===== config.mk =====
export PLATFORM = ihp-sg13g2
export DESIGN_NAME = matrix_streamer_flat
export DESIGN_NICKNAME = d
export VERILOG_FILES = /design/src/rtl/matrix_streamer_if.sv /design/src/rtl/matrix_streamer.sv /design/src/flat_wrapper.sv
export SDC_FILE = /design/constraint.sdc
export NUM_CORES = 1
export LEC_CHECK = 0
export BUFFER_PORTS_ARGS = -buffer_cell sg13g2_buf_4
export CORE_ASPECT_RATIO = 1.25
export CORE_MARGIN = 25
export CORE_UTILIZATION = 31
export CTS_CLUSTER_DIAMETER = 150
export DETAILED_ROUTE_END_ITERATION = 10
export RECOVER_POWER = 100
export REMOVE_ABC_BUFFERS = 1
export SLEW_MARGIN = 10
export SYNTH_ARGS = -nofsm -noshare
export SYNTH_HDL_FRONTEND = slang
export SYNTH_SLANG_ARGS = --single-unit

===== constraint.sdc =====
create_clock -name clk -period 2.8 [get_ports clk]
set_clock_uncertainty 0.2 [all_clocks]
set_input_delay 0 -clock clk [delete_from_list [all_inputs] [get_ports clk]]
set_output_delay 0 -clock clk [all_outputs]
set_load 0.02 [all_outputs]

===== src/rtl/matrix_streamer_if.sv =====
// Element stream from matrix_streamer to its consumer: payload, tags and
// flags travel with elem_valid; the consumer answers with elem_ready.
interface matrix_streamer_if #(
  parameter int ELEM_WIDTH = 8,
  parameter int IDX_W      = 3
);
  logic [ELEM_WIDTH-1:0] elem_out;
  logic                  elem_valid;
  logic                  elem_ready;
  logic [IDX_W-1:0]      row;
  logic [IDX_W-1:0]      col;
  logic                  row_last;
  logic                  mat_last;

  modport master (
    output elem_out, elem_valid, row, col, row_last, mat_last,
    input  elem_ready
  );

  modport slave (
    input  elem_out, elem_valid, row, col, row_last, mat_last,
    output elem_ready
  );
endinterface


===== src/rtl/matrix_streamer.sv =====
// Captures a packed MAX_DIM x MAX_DIM matrix on start and streams its m x n
// active elements in row-major order over a valid/ready handshake.
module matrix_streamer #(
  parameter int MAX_DIM    = 5,
  parameter int ELEM_WIDTH = 8
) (
  input  logic                                  clk,
  input  logic                                  reset,
  input  logic                                  start,
  input  logic [2:0]                            m,
  input  logic [2:0]                            n,
  input  logic [MAX_DIM*MAX_DIM*ELEM_WIDTH-1:0] matrix_in,
  matrix_streamer_if.master                     strm,
  output logic                                  busy,
  output logic                                  done,
  output logic                                  err
);

  localparam int             BUS_W   = MAX_DIM * MAX_DIM * ELEM_WIDTH;
  localparam int             OFF_W   = $clog2(BUS_W);
  localparam logic [2:0]     DIM_MAX = 3'(MAX_DIM);

  typedef enum logic [1:0] {IDLE, SEND, DONE} state_t;

  state_t             state_q, state_d;
  logic [BUS_W-1:0]   mat_p0;
  logic [2:0]         m_p0, n_p0;
  logic [2:0]         row_p0, col_p0;
  logic               err_p0;

  logic dims_ok, take, hs, col_end, row_end, sending;

  // Offset is formed at integer width and only then narrowed to the bus index.
  function automatic logic [ELEM_WIDTH-1:0] elem_at(
    input logic [BUS_W-1:0] mat,
    input logic [2:0]       r,
    input logic [2:0]       c
  );
    logic [OFF_W-1:0] off;
    off = OFF_W'((int'(r) * MAX_DIM + int'(c)) * ELEM_WIDTH);
    return mat[off +: ELEM_WIDTH];
  endfunction

  assign dims_ok = (m != 3'd0) && (m <= DIM_MAX) && (n != 3'd0) && (n <= DIM_MAX);
  assign take    = (state_q == IDLE) && start && dims_ok;
  assign sending = (state_q == SEND);
  assign hs      = sending && strm.elem_ready;
  assign col_end = (col_p0 == n_p0 - 3'd1);
  assign row_end = (row_p0 == m_p0 - 3'd1);

  always_comb begin
    state_d = state_q;
    case (state_q)
      IDLE:    if (take) state_d = SEND;
      SEND:    if (hs && col_end && row_end) state_d = DONE;
      DONE:    state_d = IDLE;
      default: state_d = IDLE;
    endcase
  end

  always_ff @(posedge clk or negedge reset) begin
    if (!reset) state_q <= IDLE;
    else        state_q <= state_d;
  end

  // Capture stage: matrix, dims and the current row/col cursor.
  always_ff @(posedge clk or negedge reset) begin
    if (!reset) begin
      mat_p0 <= '0;
      m_p0   <= '0;
      n_p0   <= '0;
      row_p0 <= '0;
      col_p0 <= '0;
      err_p0 <= 1'b0;
    end else begin
      err_p0 <= (state_q == IDLE) && start && !dims_ok;
      if (take) begin
        mat_p0 <= matrix_in;
        m_p0   <= m;
        n_p0   <= n;
        row_p0 <= '0;
        col_p0 <= '0;
      end else if (hs) begin
        // Wrapping on the final beat leaves the cursor at (0,0) for idle.
        if (col_end) begin
          col_p0 <= '0;
          row_p0 <= row_end ? 3'd0 : row_p0 + 3'd1;
        end else begin
          col_p0 <= col_p0 + 3'd1;
        end
      end
    end
  end

  // Output stage: muxes of registered state only.
  assign strm.elem_valid = sending;
  assign strm.elem_out   = sending ? elem_at(mat_p0, row_p0, col_p0) : '0;
  assign strm.row        = row_p0;
  assign strm.col        = col_p0;
  assign strm.row_last   = sending && col_end;
  assign strm.mat_last   = sending && col_end && row_end;
  assign busy            = (state_q != IDLE);
  assign done            = (state_q == DONE);
  assign err             = err_p0;

endmodule

===== src/flat_wrapper.sv =====
// flat-port wrapper written by rule: the top's interface ports become plain ports
module matrix_streamer_flat 
#(
  parameter int MAX_DIM    = 5,
  parameter int ELEM_WIDTH = 8
)
  (clk, reset, start, m, n, matrix_in, busy, done, err, strm_elem_out, strm_elem_valid, strm_row, strm_col, strm_row_last, strm_mat_last, strm_elem_ready);
  matrix_streamer_if #(.ELEM_WIDTH(ELEM_WIDTH)) strm_i ();
  input  logic clk;
  input  logic reset;
  input  logic start;
  input  logic [2:0] m;
  input  logic [2:0] n;
  input  logic [MAX_DIM*MAX_DIM*ELEM_WIDTH-1:0] matrix_in;
  output logic busy;
  output logic done;
  output logic err;
  output wire logic [$bits(strm_i.elem_out)-1:0] strm_elem_out;
  output wire logic [$bits(strm_i.elem_valid)-1:0] strm_elem_valid;
  output wire logic [$bits(strm_i.row)-1:0] strm_row;
  output wire logic [$bits(strm_i.col)-1:0] strm_col;
  output wire logic [$bits(strm_i.row_last)-1:0] strm_row_last;
  output wire logic [$bits(strm_i.mat_last)-1:0] strm_mat_last;
  input wire logic [$bits(strm_i.elem_ready)-1:0] strm_elem_ready;
  assign strm_elem_out = strm_i.elem_out;
  assign strm_elem_valid = strm_i.elem_valid;
  assign strm_row = strm_i.row;
  assign strm_col = strm_i.col;
  assign strm_row_last = strm_i.row_last;
  assign strm_mat_last = strm_i.mat_last;
  assign strm_i.elem_ready = strm_elem_ready;
  matrix_streamer #(.MAX_DIM(MAX_DIM), .ELEM_WIDTH(ELEM_WIDTH)) u_core (.clk(clk), .reset(reset), .start(start), .m(m), .n(n), .matrix_in(matrix_in), .strm(strm_i), .busy(busy), .done(done), .err(err));
endmodule

==> metrics.md, run 1 <==
| Metric | Value |
|---|---|
| Status | `completed` |
| Most used cell, CP | `o21ai_1` |
| RSZ-0062 raised after global routing | `no` |
| Crit-path max FO | `8` |
| Area leader, netlist | `dfrbpq_1` |
| Initial antenna violation count | `0` |
| Postcts setup bufs | `0` |
| I/O pins | `230` |
| HP Start | `u_core.mat_p0[175]$_DFFE_PN0P_` |
| Clock buffer depth | `3` |
| DR vias | `roughly 9400` |
| Top cells by area, synth | `dfrbpq_1 50%, mux2_1 30%, a221oi_1 2.5%` |
| Slowest cell delay on critical path | `0.26 ns` |
| Worst setup path class | `reg -> out` |
| Die height | `341 µm` |
| ANT cells | `0` |
| Final worst slack | `~0.26 ns` |
| Max-fanout violation count | `0` |
| Main synth FF type | `dfrbpq_1` |
| Data arrival time of the critical path | `2.34 ns` |
| Yosys Warn Count | `1` |
| Port bufs | `~230` |
| Post-synth top cells | `344 x mux2_1, 215 x dfrbpq_1, 65 x nand2_1, 51 x o21ai_1, 40 x buf_2` |
| Largest net degree at the start of global routing | `9` |
| Total gr overflow | `0` |
| Static Leak | `between 2000 and 3000 nW` |
| HPWL after detailed placement | `between 40 and 50 mm` |
| Max_cap viols | `0` |
| Routed len/inst | `around 36 µm` |
| CP cell instances | `xnor2_1, buf_2, buf_1, buf_1, mux2_1, a221oi_1, o21ai_1, o21ai_1, o21ai_1, buf_4` |
| Root buffer cell | `buf_16` |
| Min cycle time layout | `between 2 and 3 ns` |
| Min-delay worst type | `reg -> reg` |
| Synth-to-Final Area Change | `39.3%` |
| Final Instance Count excl. Fillers | `around 1500` |
| CP endpoint kind | `output port` |
| Syn_area_per_cell | `21.6 µm²` |
| Worst-skew pair later-pin latency | `0.25 ns` |
| Die area | `approximately 0.096 mm²` |
| Vias in the first global route | `around 10000` |
| Max Slew Vio Count | `0` |
| CP startpoint kind | `register` |
| H-tree depth | `2` |
| Fin nets | `approximately 1700` |
| Post-Synthesis Cell Area | `between 0.02 and 0.025 mm²` |
| Synth top area share | `approximately 50%` |
| Vias per cell | `between 6 and 7` |
| Total GRT Usage | `approximately 7.3%` |
| Core area | `0.0666 mm²` |
| Share of cells above drive strength 1 | `about 17%` |
| Inst Count DP | `between 1000 and 1500` |
| Dpl cell area | `0.0245 mm²` |
| Peak Freq | `0.394 GHz` |
| Overall Power | `around 15 mW` |
| FF-to-FF End | `u_core.mat_p0[79]$_DFFE_PN0P_` |
| VDD IR-drop max | `~0.0085 V` |
| Register bit total from synthesis | `215` |
| Rows | `76` |
| CTS tree | `done` |
| Crit-path slowest cell | `dfrbpq_1` |
| Finish-stage setup viols | `0` |
| Worst-path clk slew | `roughly 0.03 ns` |
| Reg-to-reg critical path startpoint | `u_core.state_q[0]$_DFFE_PN0P_` |
| Slew HR | `approximately three quarters` |
| Dpl ws | `approximately 0.42 ns` |
| Finished layout cell area | `0.0292 mm²` |
| Cell with the most instances after synthesis | `mux2_1` |
| Fin. Hold Viols | `0` |
| CP required | `between 2 and 3 ns` |
| TritonCTS Buffers | `32` |
| Gpl congestion | `0.550` |
| Post-synthesis sequential area ratio | `between 50% and 60%` |
| First-pass GRT wire length | `~80 mm` |
| Synth cell types | `33` |
| Clock sinks | `between 200 and 250` |
| Hold Crit Depth | `1` |
| Pwr/cell area | `approximately 520 mW/mm²` |
| Final Cycle Share | `between 90 and 100%` |
| Die W | `roughly 280 µm` |
| Gate Count Post-Synth | `between 900 and 1000` |
| Initial cell density of the core | `between 30% and 40%` |
| Final ANT Viol Nets | `0` |
| 1st-pass router iterations | `4` |
| Worst R2R Setup Slack | `0.70 ns` |
| DRT Wirelength | `about 55 mm` |
| Tapcells | `0` |
| Slew @ Worst Pin | `slightly above 0.6 ns` |
| Worst r2r path cells | `8` |
| Residual DRC | `0` |
| Iter 0 DRT Violations | `500` |
| End of the worst hold path | `u_core.mat_p0[175]$_DFFE_PN0P_` |
[cells by family after synthesis]
group	Yosys count	synth area share, %
compound gates	148	7.86
xor+xnor	5	0.346
buf+inv	91	4.75
flops	215	50.2
mux	344	29.7
simple gates	167	7.12
[layout by cell type, fill, tap and decap left out, drive strengths merged]
master       instances
a21oi               13
nor2                18
or2                  7
nor4                 1
nand4                1
nand3               15
mux2               344
or4                  1
a22oi               37
nand3b               2
a221oi              36
inv                  8
buf                409
o21ai               51
dfrbpq             215
nor2b                7
xnor2                3
a21o                11
xor2                 2
nand2b               2
dlygate4sd3        209
nor3                 8
and4                 1
nand2               65
or3                  9
and3                19
and2                11
[area by class of cell]
type	instances	area [µm²]
fillers	3732	37400
flip-flops and latches	215	10500
multi-input cells	664	9450
repair buffers	585	7710
clock buffers	33	1500
inverters	7	41.7
clock inverters	1	5.44
[worst max-delay path by stage]
stage,startpoint,end,slack (ns),depth (start not counted)
2_1_floorplan,u_core.state_q[0]$_DFFE_PN0P_,u_core.m_p0[0]$_DFFE_PN0P_,-5.05,4
3_3_place_gp,u_core.strm.row[1]$_DFFE_PN0P_,strm_elem_out[5],0.46,10
3_5_place_dp,u_core.strm.row[1]$_DFFE_PN0P_,strm_elem_out[5],0.42,10
4_1_cts,u_core.strm.row[1]$_DFFE_PN0P_,strm_elem_out[5],0.11,10
5_1_grt,u_core.strm.row[1]$_DFFE_PN0P_,strm_elem_out[6],0.0009,11
6_report,u_core.strm.row[1]$_DFFE_PN0P_,strm_elem_out[7],0.26,10
[per-layer routing]
layer	wire [µm]	GRT usage, %	vias to the layer above	part of all wire, %
Metal1	-	-	4818	-
Metal2	30300	18.8	4424	56
Metal3	23000	11.1	132	42
Metal4	1190	0.251	0	2.2
Metal5	0	0	-	0
[stage by stage]
stage	hold WS [ns]	utilization, %	setup TNS [ns]
floorplan	-0.104	-	-1102.12
global placement	-0.0261	36.8	0
detailed placement	-0.00590	36.8	0
CTS	0.0682	44.1	0
global route	0.0701	43.9	0
finish	0.114	43.9	0
[where the power goes]
| part | internal (mW) | switching [mW] |
|---|---|---|
| combinational | 3.00 | 2.58 |
| sequential | 6.21 | 0.674 |
| clock | 1.71 | 0.898 |
| total | 10.9 | 4.16 |
[timing repair]
action,CTS,global route
hold buffers,209,0
resized for setup,0,2
endpoints found under the setup margin,0,4
hold endpoints to repair,232,0
[registers in the layout, summed over array words and instances (netlist names)]
| name | cells |
|---|---|
| u_core.mat_p0 | 200 |
| u_core.state_q | 2 |
| u_core.m_p0 | 3 |
| u_core.err | 1 |
| u_core.n_p0 | 3 |
| u_core.strm.row | 3 |
| u_core.strm.col | 3 |
[worst max-delay path: cells and delay by family (launching register included)]
family / cells / cell delay [ns]
mux: 1 / 0.21
compound gates: 4 / 0.63
xor+xnor: 1 / 0.18
buf+inv: 4 / 0.80
flops: 1 / 0.26
Note: power is estimated with default switching activity, not from simulation.
==> run 2: changes to the inputs <==
--- a/config.mk
+++ b/config.mk
@@ -11,6 +11,7 @@
 export CORE_UTILIZATION = 31
 export CTS_CLUSTER_DIAMETER = 150
 export DETAILED_ROUTE_END_ITERATION = 10
+export PLACE_DENSITY_LB_ADDON = 0.1
 export RECOVER_POWER = 100
 export REMOVE_ABC_BUFFERS = 1
 export SLEW_MARGIN = 10
==> run 2 against run 1 <==
Effect of this change: sequential power is essentially flat; sequential share of layout area barely moved; worst hold slack got worse by 0.0093 ns; critical path depth grew 1; non-clock buffer count did not move; design area about the same; wire length decreased by 3.5%; maximum frequency increased by 2.4%; utilization about the same; combinational power down 1%.
==> metrics.md, run 2 (synthesis results as in run 1) <==
| Metric | Value |
|---|---|
| Final Cycle Share | `88.5% (-2.2 points)` |
| CP startpoint kind | `register` |
| GR peak layer | `Metal2` |
| GR Util Metal4 | `0% (-0.25 points)` |
| Slew HR | `74.1% (-1.7 points)` |
| Die area | `0.0964 mm² (unchanged)` |
| I/O pins | `230 (unchanged)` |
| Biggest register | `u_core.mat_p0` |
| Worst-skew pair later-pin latency | `0.26 ns (about the same)` |
| Logic pwr share | `36.7% (-0.3 points)` |
| Metal2 Use GR | `17.4% (-1.5 points)` |
| Inst Count DP | `1262 (unchanged)` |
| Total gr overflow | `0 (unchanged)` |
| Max_cap viols | `0 (unchanged)` |
| TritonCTS Buffers | `32 (unchanged)` |
| Share of cells above drive strength 1 | `17.1% (-0.20 points)` |
| Core area | `0.0666 mm² (unchanged)` |
| Initial cell density of the core | `31.5% (unchanged)` |
| Die W | `283 µm (unchanged)` |
| Static Leak | `2610 nW (-0.65%)` |
| DR vias | `8903 (-5.0%)` |
| Peak Freq | `0.403 GHz (+2.4%)` |
| Rows | `76 (unchanged)` |
| Vias per cell | `5.92 (-5.0%)` |
| Synth-to-Final Area Change | `39.2% (about the same)` |
| Max reg flops | `200 (unchanged)` |
| Residual DRC | `0 (unchanged)` |
| ANT cells | `0 (unchanged)` |
| Final worst slack | `0.321 ns (+0.0606 ns)` |
| Most frequent cells in the layout | `344 x mux2_1, 215 x dfrbpq_1, 210 x buf_4` |
| Finish-stage setup viols | `0 (unchanged)` |
| Commonest non-fill, non-tap cell in the layout | `mux2_1` |
| Root buffer cell | `buf_16` |
| Grt Metal3 use | `11.5% (+0.42 points)` |
| Worst setup path class | `reg -> out` |
| Dpl ws | `0.444 ns (+0.0206 ns)` |
| Tapcells | `0 (unchanged)` |
| Iter 0 DRT Violations | `389 (-22%)` |
| CP cell instances | `xnor2_1, buf_2, buf_1, buf_1, buf_2, mux2_1, a22oi_1, nand2_1, a221oi_1, o21ai_1, buf_4` |
| Sw power | `4.13 mW (-0.61%)` |
| Clock power share | `17.6% (+0.3 points)` |
| Total GRT Usage | `7.07% (-0.26 points)` |
| CP required | `2.60 ns (about the same)` |
| Crit-path slowest cell | `dfrbpq_1` |
| RSZ-0062 raised after global routing | `no` |
| Slowest cell delay on critical path | `0.26 ns (about the same)` |
| Routed len/inst | `35.0 µm (-3.5%)` |
| Pint | `10.9 mW (-0.39%)` |
| Worst-path clk slew | `0.02 ns (about the same)` |
| Max-fanout violation count | `0 (unchanged)` |
| HPWL after detailed placement | `41.1 mm (-0.82%)` |
| Fin nets | `1715 (unchanged)` |
| Max Slew Vio Count | `0 (unchanged)` |
| Gpl congestion | `0.525 (-4.6%)` |
| CP endpoint kind | `output port` |
| Largest net degree at the start of global routing | `9 (unchanged)` |
| Pwr/cell area | `514 mW/mm² (-0.39%)` |
| Crit-path max FO | `8 (unchanged)` |
| Initial antenna violation count | `0 (unchanged)` |
| Port bufs | `229 (unchanged)` |
| Clock buffer depth | `3 (unchanged)` |
| Switching fraction of total power | `27.5% (-0.044 points)` |
| CTS tree | `done` |
| Status | `completed` |
| Overall Power | `15.0 mW (-0.45%)` |
| DRT Wirelength | `52.6 mm (-3.5%)` |
| First-pass GRT wire length | `77.4 mm (-3.6%)` |
| Final Instance Count excl. Fillers | `1505 (unchanged)` |
| Data arrival time of the critical path | `2.28 ns (-0.06 ns)` |
| Min-delay worst type | `in -> reg` |
| Clock sinks | `215 (unchanged)` |
| Reg power frac | `45.6% (about the same)` |
| Setup TNS | `0 ns (unchanged)` |
| H-tree depth | `2 (unchanged)` |
| VDD IR-drop max | `0.00545 V (-36%)` |
| Die height | `341 µm (unchanged)` |
| Final ANT Viol Nets | `0 (unchanged)` |
| Min cycle time layout | `2.48 ns (-0.0606 ns)` |
| Fill cell total of the finished layout | `3819 (+2.3%)` |
| Postcts setup bufs | `0 (unchanged)` |
| Post-layout util | `43.9% (about the same)` |
| Vias in the first global route | `10300 (-0.058%)` |
| Fin. Hold Viols | `0 (unchanged)` |
| Slew @ Worst Pin | `0.649 ns (+0.0421 ns)` |
| 1st-pass router iterations | `4 (unchanged)` |
## run 2: worst paths after layout
kind                                             endpoint  slack [ns]                           start  cells past startpoint
min reg2reg                 u_core.mat_p0[46]$_DFFE_PN0P_        0.12   u_core.mat_p0[46]$_DFFE_PN0P_                      1
max in group asynchronous   u_core.mat_p0[21]$_DFFE_PN0P_        1.07                           reset                      6
max reg2reg                u_core.mat_p0[100]$_DFFE_PN0P_        0.65   u_core.state_q[0]$_DFFE_PN0P_                      8
min in group asynchronous  u_core.mat_p0[168]$_DFFE_PN0P_        0.28                           reset                      2
min                            u_core.n_p0[1]$_DFFE_PN0P_        0.10                            n[1]                      4
max                                      strm_elem_out[4]        0.32  u_core.strm.row[1]$_DFFE_PN0P_                     11
## run 2: cell type report
class / count / area (µm²) / share of cell area [%]
flip-flops and latches: 215 / 10500 / 36.0
multi-input cells: 664 / 9460 / 32.4
repair buffers: 585 / 7680 / 26.3
clock buffers: 33 / 1500 / 5.12
inverters: 7 / 41.7 / 0.143
clock inverters: 1 / 5.44 / 0.0186
## run 2: metal layers
| metal | wire [µm] | up-vias |
|---|---|---|
| Metal1 | - | 4807 |
| Metal2 | 28500 | 4056 |
| Metal3 | 23700 | 40 |
| Metal4 | 451 | 0 |
| Metal5 | 0 | - |
## run 2: worst max-delay path, delay by kind of cell (launching register included)
kind / cells / cell delay, ns
compound gates: 3 / 0.42
mux: 1 / 0.19
buf+inv: 5 / 0.91
xor+xnor: 1 / 0.14
simple gates: 1 / 0.10
flops: 1 / 0.26
## run 2: per-stage QoR
step	hold slack [ns]	cell area, µm²
floorplan	-0.104	20000
global placement	-0.0168	24500
detailed placement	-0.00499	24500
CTS	0.0534	29400
global route	0.0573	29200
finish	0.104	29200
## run 2: repair_timing
action	4_1_cts	5_1_grt
resized for setup	0	1
hold endpoints to repair	225	0
setup endpoints to repair	0	2
hold buffers	209	0
## run 2: power by group through the flow
stage / combinational (mW) / clock [mW] / sequential (mW)
after detailed placement: 5.56 / 0 / 6.90
after floorplan: 4.82 / 0 / 6.70
after CTS: 5.78 / 2.68 / 6.87
after global routing: 6.11 / 2.80 / 7.00
final: 5.52 / 2.65 / 6.85
after global placement: 5.56 / 0 / 6.90
==> run 3: changes to the inputs <==
--- a/config.mk
+++ b/config.mk
@@ -8,9 +8,11 @@
 export BUFFER_PORTS_ARGS = -buffer_cell sg13g2_buf_4
 export CORE_ASPECT_RATIO = 1.25
 export CORE_MARGIN = 25
-export CORE_UTILIZATION = 31
+export CORE_UTILIZATION = 45
 export CTS_CLUSTER_DIAMETER = 150
 export DETAILED_ROUTE_END_ITERATION = 10
+export GPL_TIMING_DRIVEN = 0
+export MAX_ROUTING_LAYER = Metal4
 export PLACE_DENSITY_LB_ADDON = 0.1
 export RECOVER_POWER = 100
 export REMOVE_ABC_BUFFERS = 1
==> run 3 against run 2 <==
Effect of this change: combinational power up 6.0%; sequential share of layout area down 0.19 points; via count up 3.8%; register-to-register slack better by 0.04 ns; clock power down 7%; critical path depth up 3; largest power group unchanged.
==> metrics.md, run 3 (synthesis results as in run 1) <==
| Metric | Value |
|---|---|
| Die W | `243 µm (-14%)` |
| Residual DRC | `0 (unchanged)` |
| DR vias | `9238 (+3.8%)` |
| VDD IR-drop max | `0.00692 V (+27%)` |
| Core area | `0.0458 mm² (-31%)` |
| Final ANT Viol Nets | `0 (unchanged)` |
| Peak Freq | `0.387 GHz (-4.1%)` |
| Die area | `0.0709 mm² (-26%)` |
| Worst Setup SP | `u_core.strm.col[1]$_DFFE_PN0P_` |
| Most used cell, CP | `buf_4` |
| Reg-to-reg critical path startpoint | `u_core.state_q[0]$_DFFE_PN0P_` |
| Worst-path clk slew | `0.03 ns (about the same)` |
| Iter 0 DRT Violations | `586 (+51%)` |
| Rows | `63 (-17%)` |
| Clock power share | `16.4% (-1.2 points)` |
| Worst-skew pair later-pin latency | `0.31 ns (+0.05 ns)` |
| Tapcells | `0 (unchanged)` |
| Routed wl Metal4 | `1.18 mm (+160%)` |
| Vias per cell | `6.11 (+3.2%)` |
| Most frequent cells in the layout | `344 x mux2_1, 236 x buf_4, 214 x dfrbpq_1` |
| WL Metal2 | `28.3 mm (-0.73%)` |
| 1st-pass router iterations | `4 (unchanged)` |
| FF/Latch Area | `0.0105 mm² (about the same)` |
| Max-fanout violation count | `0 (unchanged)` |
| Finish-stage setup viols | `0 (unchanged)` |
| Total GRT Usage | `13.3% (+6.2 points)` |
| CTS tree | `done` |
| Min cycle time layout | `2.58 ns (+0.106 ns)` |
| HP Start | `matrix_in[13]` |
| Crit-path max FO | `8 (unchanged)` |
| CP endpoint kind | `output port` |
| Final Cycle Share | `92.3% (+3.8 points)` |
| Setup TNS | `0 ns (unchanged)` |
| Clock buffer depth | `3 (unchanged)` |
| Static Leak | `1320 nW (-49%)` |
| Vias in the first global route | `10300 (+0.058%)` |
| Switching fraction of total power | `27.6% (+0.047 points)` |
| Total gr overflow | `0 (unchanged)` |
| TritonCTS Buffers | `32 (unchanged)` |
| Metal3 wire len | `22.8 mm (-3.5%)` |
| Multi-input combinational cell area | `0.00946 mm² (about the same)` |
| Max Slew Vio Count | `0 (unchanged)` |
| Data arrival time of the critical path | `2.38 ns (+0.10 ns)` |
| RSZ-0062 raised after global routing | `no` |
| Clock sinks | `215 (unchanged)` |
| Port bufs | `229 (unchanged)` |
| CP startpoint kind | `register` |
| ANT cells | `0 (unchanged)` |
| HPWL after detailed placement | `39.3 mm (-4.5%)` |
| CP cell instances | `buf_4, buf_4, xnor2_1, buf_4, buf_2, buf_2, buf_4, mux2_1, a22oi_1, a221oi_1, a21o_1, o21ai_1, o21ai_1, buf_4` |
| Slowest cell delay on critical path | `0.23 ns (-0.03 ns)` |
| Dpl ws | `-0.194 ns (-0.638 ns)` |
| Slew @ Worst Pin | `0.584 ns (-0.0650 ns)` |
| Sw power | `4.17 mW (+0.88%)` |
| DRT Wirelength | `52.3 mm (-0.59%)` |
| I/O pins | `230 (unchanged)` |
| Slew HR | `76.7% (+2.6 points)` |
| Initial cell density of the core | `45.8% (+14 points)` |
| Synth-to-Final Area Change | `40.0%` |
| Pwr/cell area | `515 mW/mm² (+0.17%)` |
| Fill cell total of the finished layout | `2097 (-45%)` |
| Gpl congestion | `0.672 (+28%)` |
| Fin nets | `1723 (+0.47%)` |
| CP required | `2.60 ns (about the same)` |
| Final worst slack | `0.216 ns (-0.106 ns)` |
| Share of cells above drive strength 1 | `19.8% (+2.7 points)` |
| Status | `completed` |
| Max_cap viols | `0 (unchanged)` |
| First-pass GRT wire length | `77.9 mm (+0.54%)` |
| Die height | `291 µm (-15%)` |
| Max reg flops | `200 (unchanged)` |
| Worst setup path class | `reg -> out` |
| Logic pwr share | `38.7% (+2.0 points)` |
| Pint | `10.9 mW (+0.66%)` |
| Commonest non-fill, non-tap cell in the layout | `mux2_1` |
| Largest net degree at the start of global routing | `9 (unchanged)` |
| Initial antenna violation count | `0 (unchanged)` |
| Overall Power | `15.1 mW (+0.71%)` |
| Biggest register | `u_core.mat_p0` |
| Reg power frac | `44.9% (-0.7 points)` |
| H-tree depth | `2 (unchanged)` |
| Root buffer cell | `buf_8` |
| Min-delay worst type | `in -> reg` |
| Routed len/inst | `34.6 µm (-1.1%)` |
| Fin. Hold Viols | `0 (unchanged)` |
| Crit-path slowest cell | `dfrbpq_2` |
-- run 3: cell count changes in the layout (fill, tap and decap cells not counted) --
cell and change:
buf_4 +26, inv_1 +1, nor2_1 -1, a21oi_2 -1
dlygate4sd3_1 -1, inv_2 -1, a21oi_1 +1, dfrbpq_2 +1
buf_8 +5, buf_16 -5, nor2_2 +1, buf_2 +16
dfrbpq_1 -1, buf_1 -33
-- run 3: power by group through the flow --
stage,Combinational (mW),Sequential (mW),Clock [mW]
final,5.85,6.79,2.47
after global placement,6.22,6.91,0
after detailed placement,5.56,6.82,0
after floorplan,4.82,6.70,0
after global routing,6.40,6.93,2.60
after CTS,5.85,6.79,2.49
-- run 3: worst max-delay path: cells and delay by family (launching register included) --
family	cells	cell delay, ns
flops	1	0.23
xor+xnor	1	0.10
compound gates	5	0.59
buf+inv	7	0.98
mux	1	0.17
-- run 3: area by class of cell --
type	instances	share of cell area [%]
clock buffers	33	4.72
multi-input cells	664	32.2
clock inverters	1	0.0185
flip-flops and latches	215	35.9
inverters	7	0.136
repair buffers	593	27.1
-- run 3: final timing paths --
kind / slack (ns) / cells past startpoint / end
max in group asynchronous: 1.74 / 5 / u_core.mat_p0[20]$_DFFE_PN0P_
worst min-delay path: 0.07 / 3 / u_core.mat_p0[13]$_DFFE_PN0P_
worst max-delay path: 0.22 / 14 / strm_elem_out[5]
worst max register to register: 0.69 / 8 / u_core.mat_p0[187]$_DFFE_PN0P_
worst min register to register: 0.11 / 1 / u_core.mat_p0[44]$_DFFE_PN0P_
min in group asynchronous: 0.08 / 3 / u_core.mat_p0[27]$_DFFE_PN0P_
-- run 3: repair_timing --
item / CTS / global route
hold buffers: 208 / 0
setup endpoints to repair: 8 / 8
endpoints found under the hold margin: 215 / 0
pin swaps: 4 / 4
resized for setup: 30 / 27
setup buffers: 4 / 1
-- run 3: layer usage --
layer | vias up | share of wire (%) | track usage (%)
Metal1 | 4833 | - | -
Metal2 | 4265 | 54 | 24.2
Metal3 | 140 | 44 | 15.0
Metal4 | 0 | 2.3 | 0.189
Metal5 | - | 0 | -
-- run 3: through the flow --
step	utilization (%)	hold WS, ns	instances	instance area, µm²
2_1_floorplan	-	-0.104	886	20000
3_3_place_gp	51.0	-0.0106	1115	23400
3_5_place_dp	53.4	-0.00517	1268	24500
4_1_cts	64.0	0.0273	1513	29400
5_1_grt	64.1	0.0365	1513	29400
6_report	64.1	0.0651	1513	29400
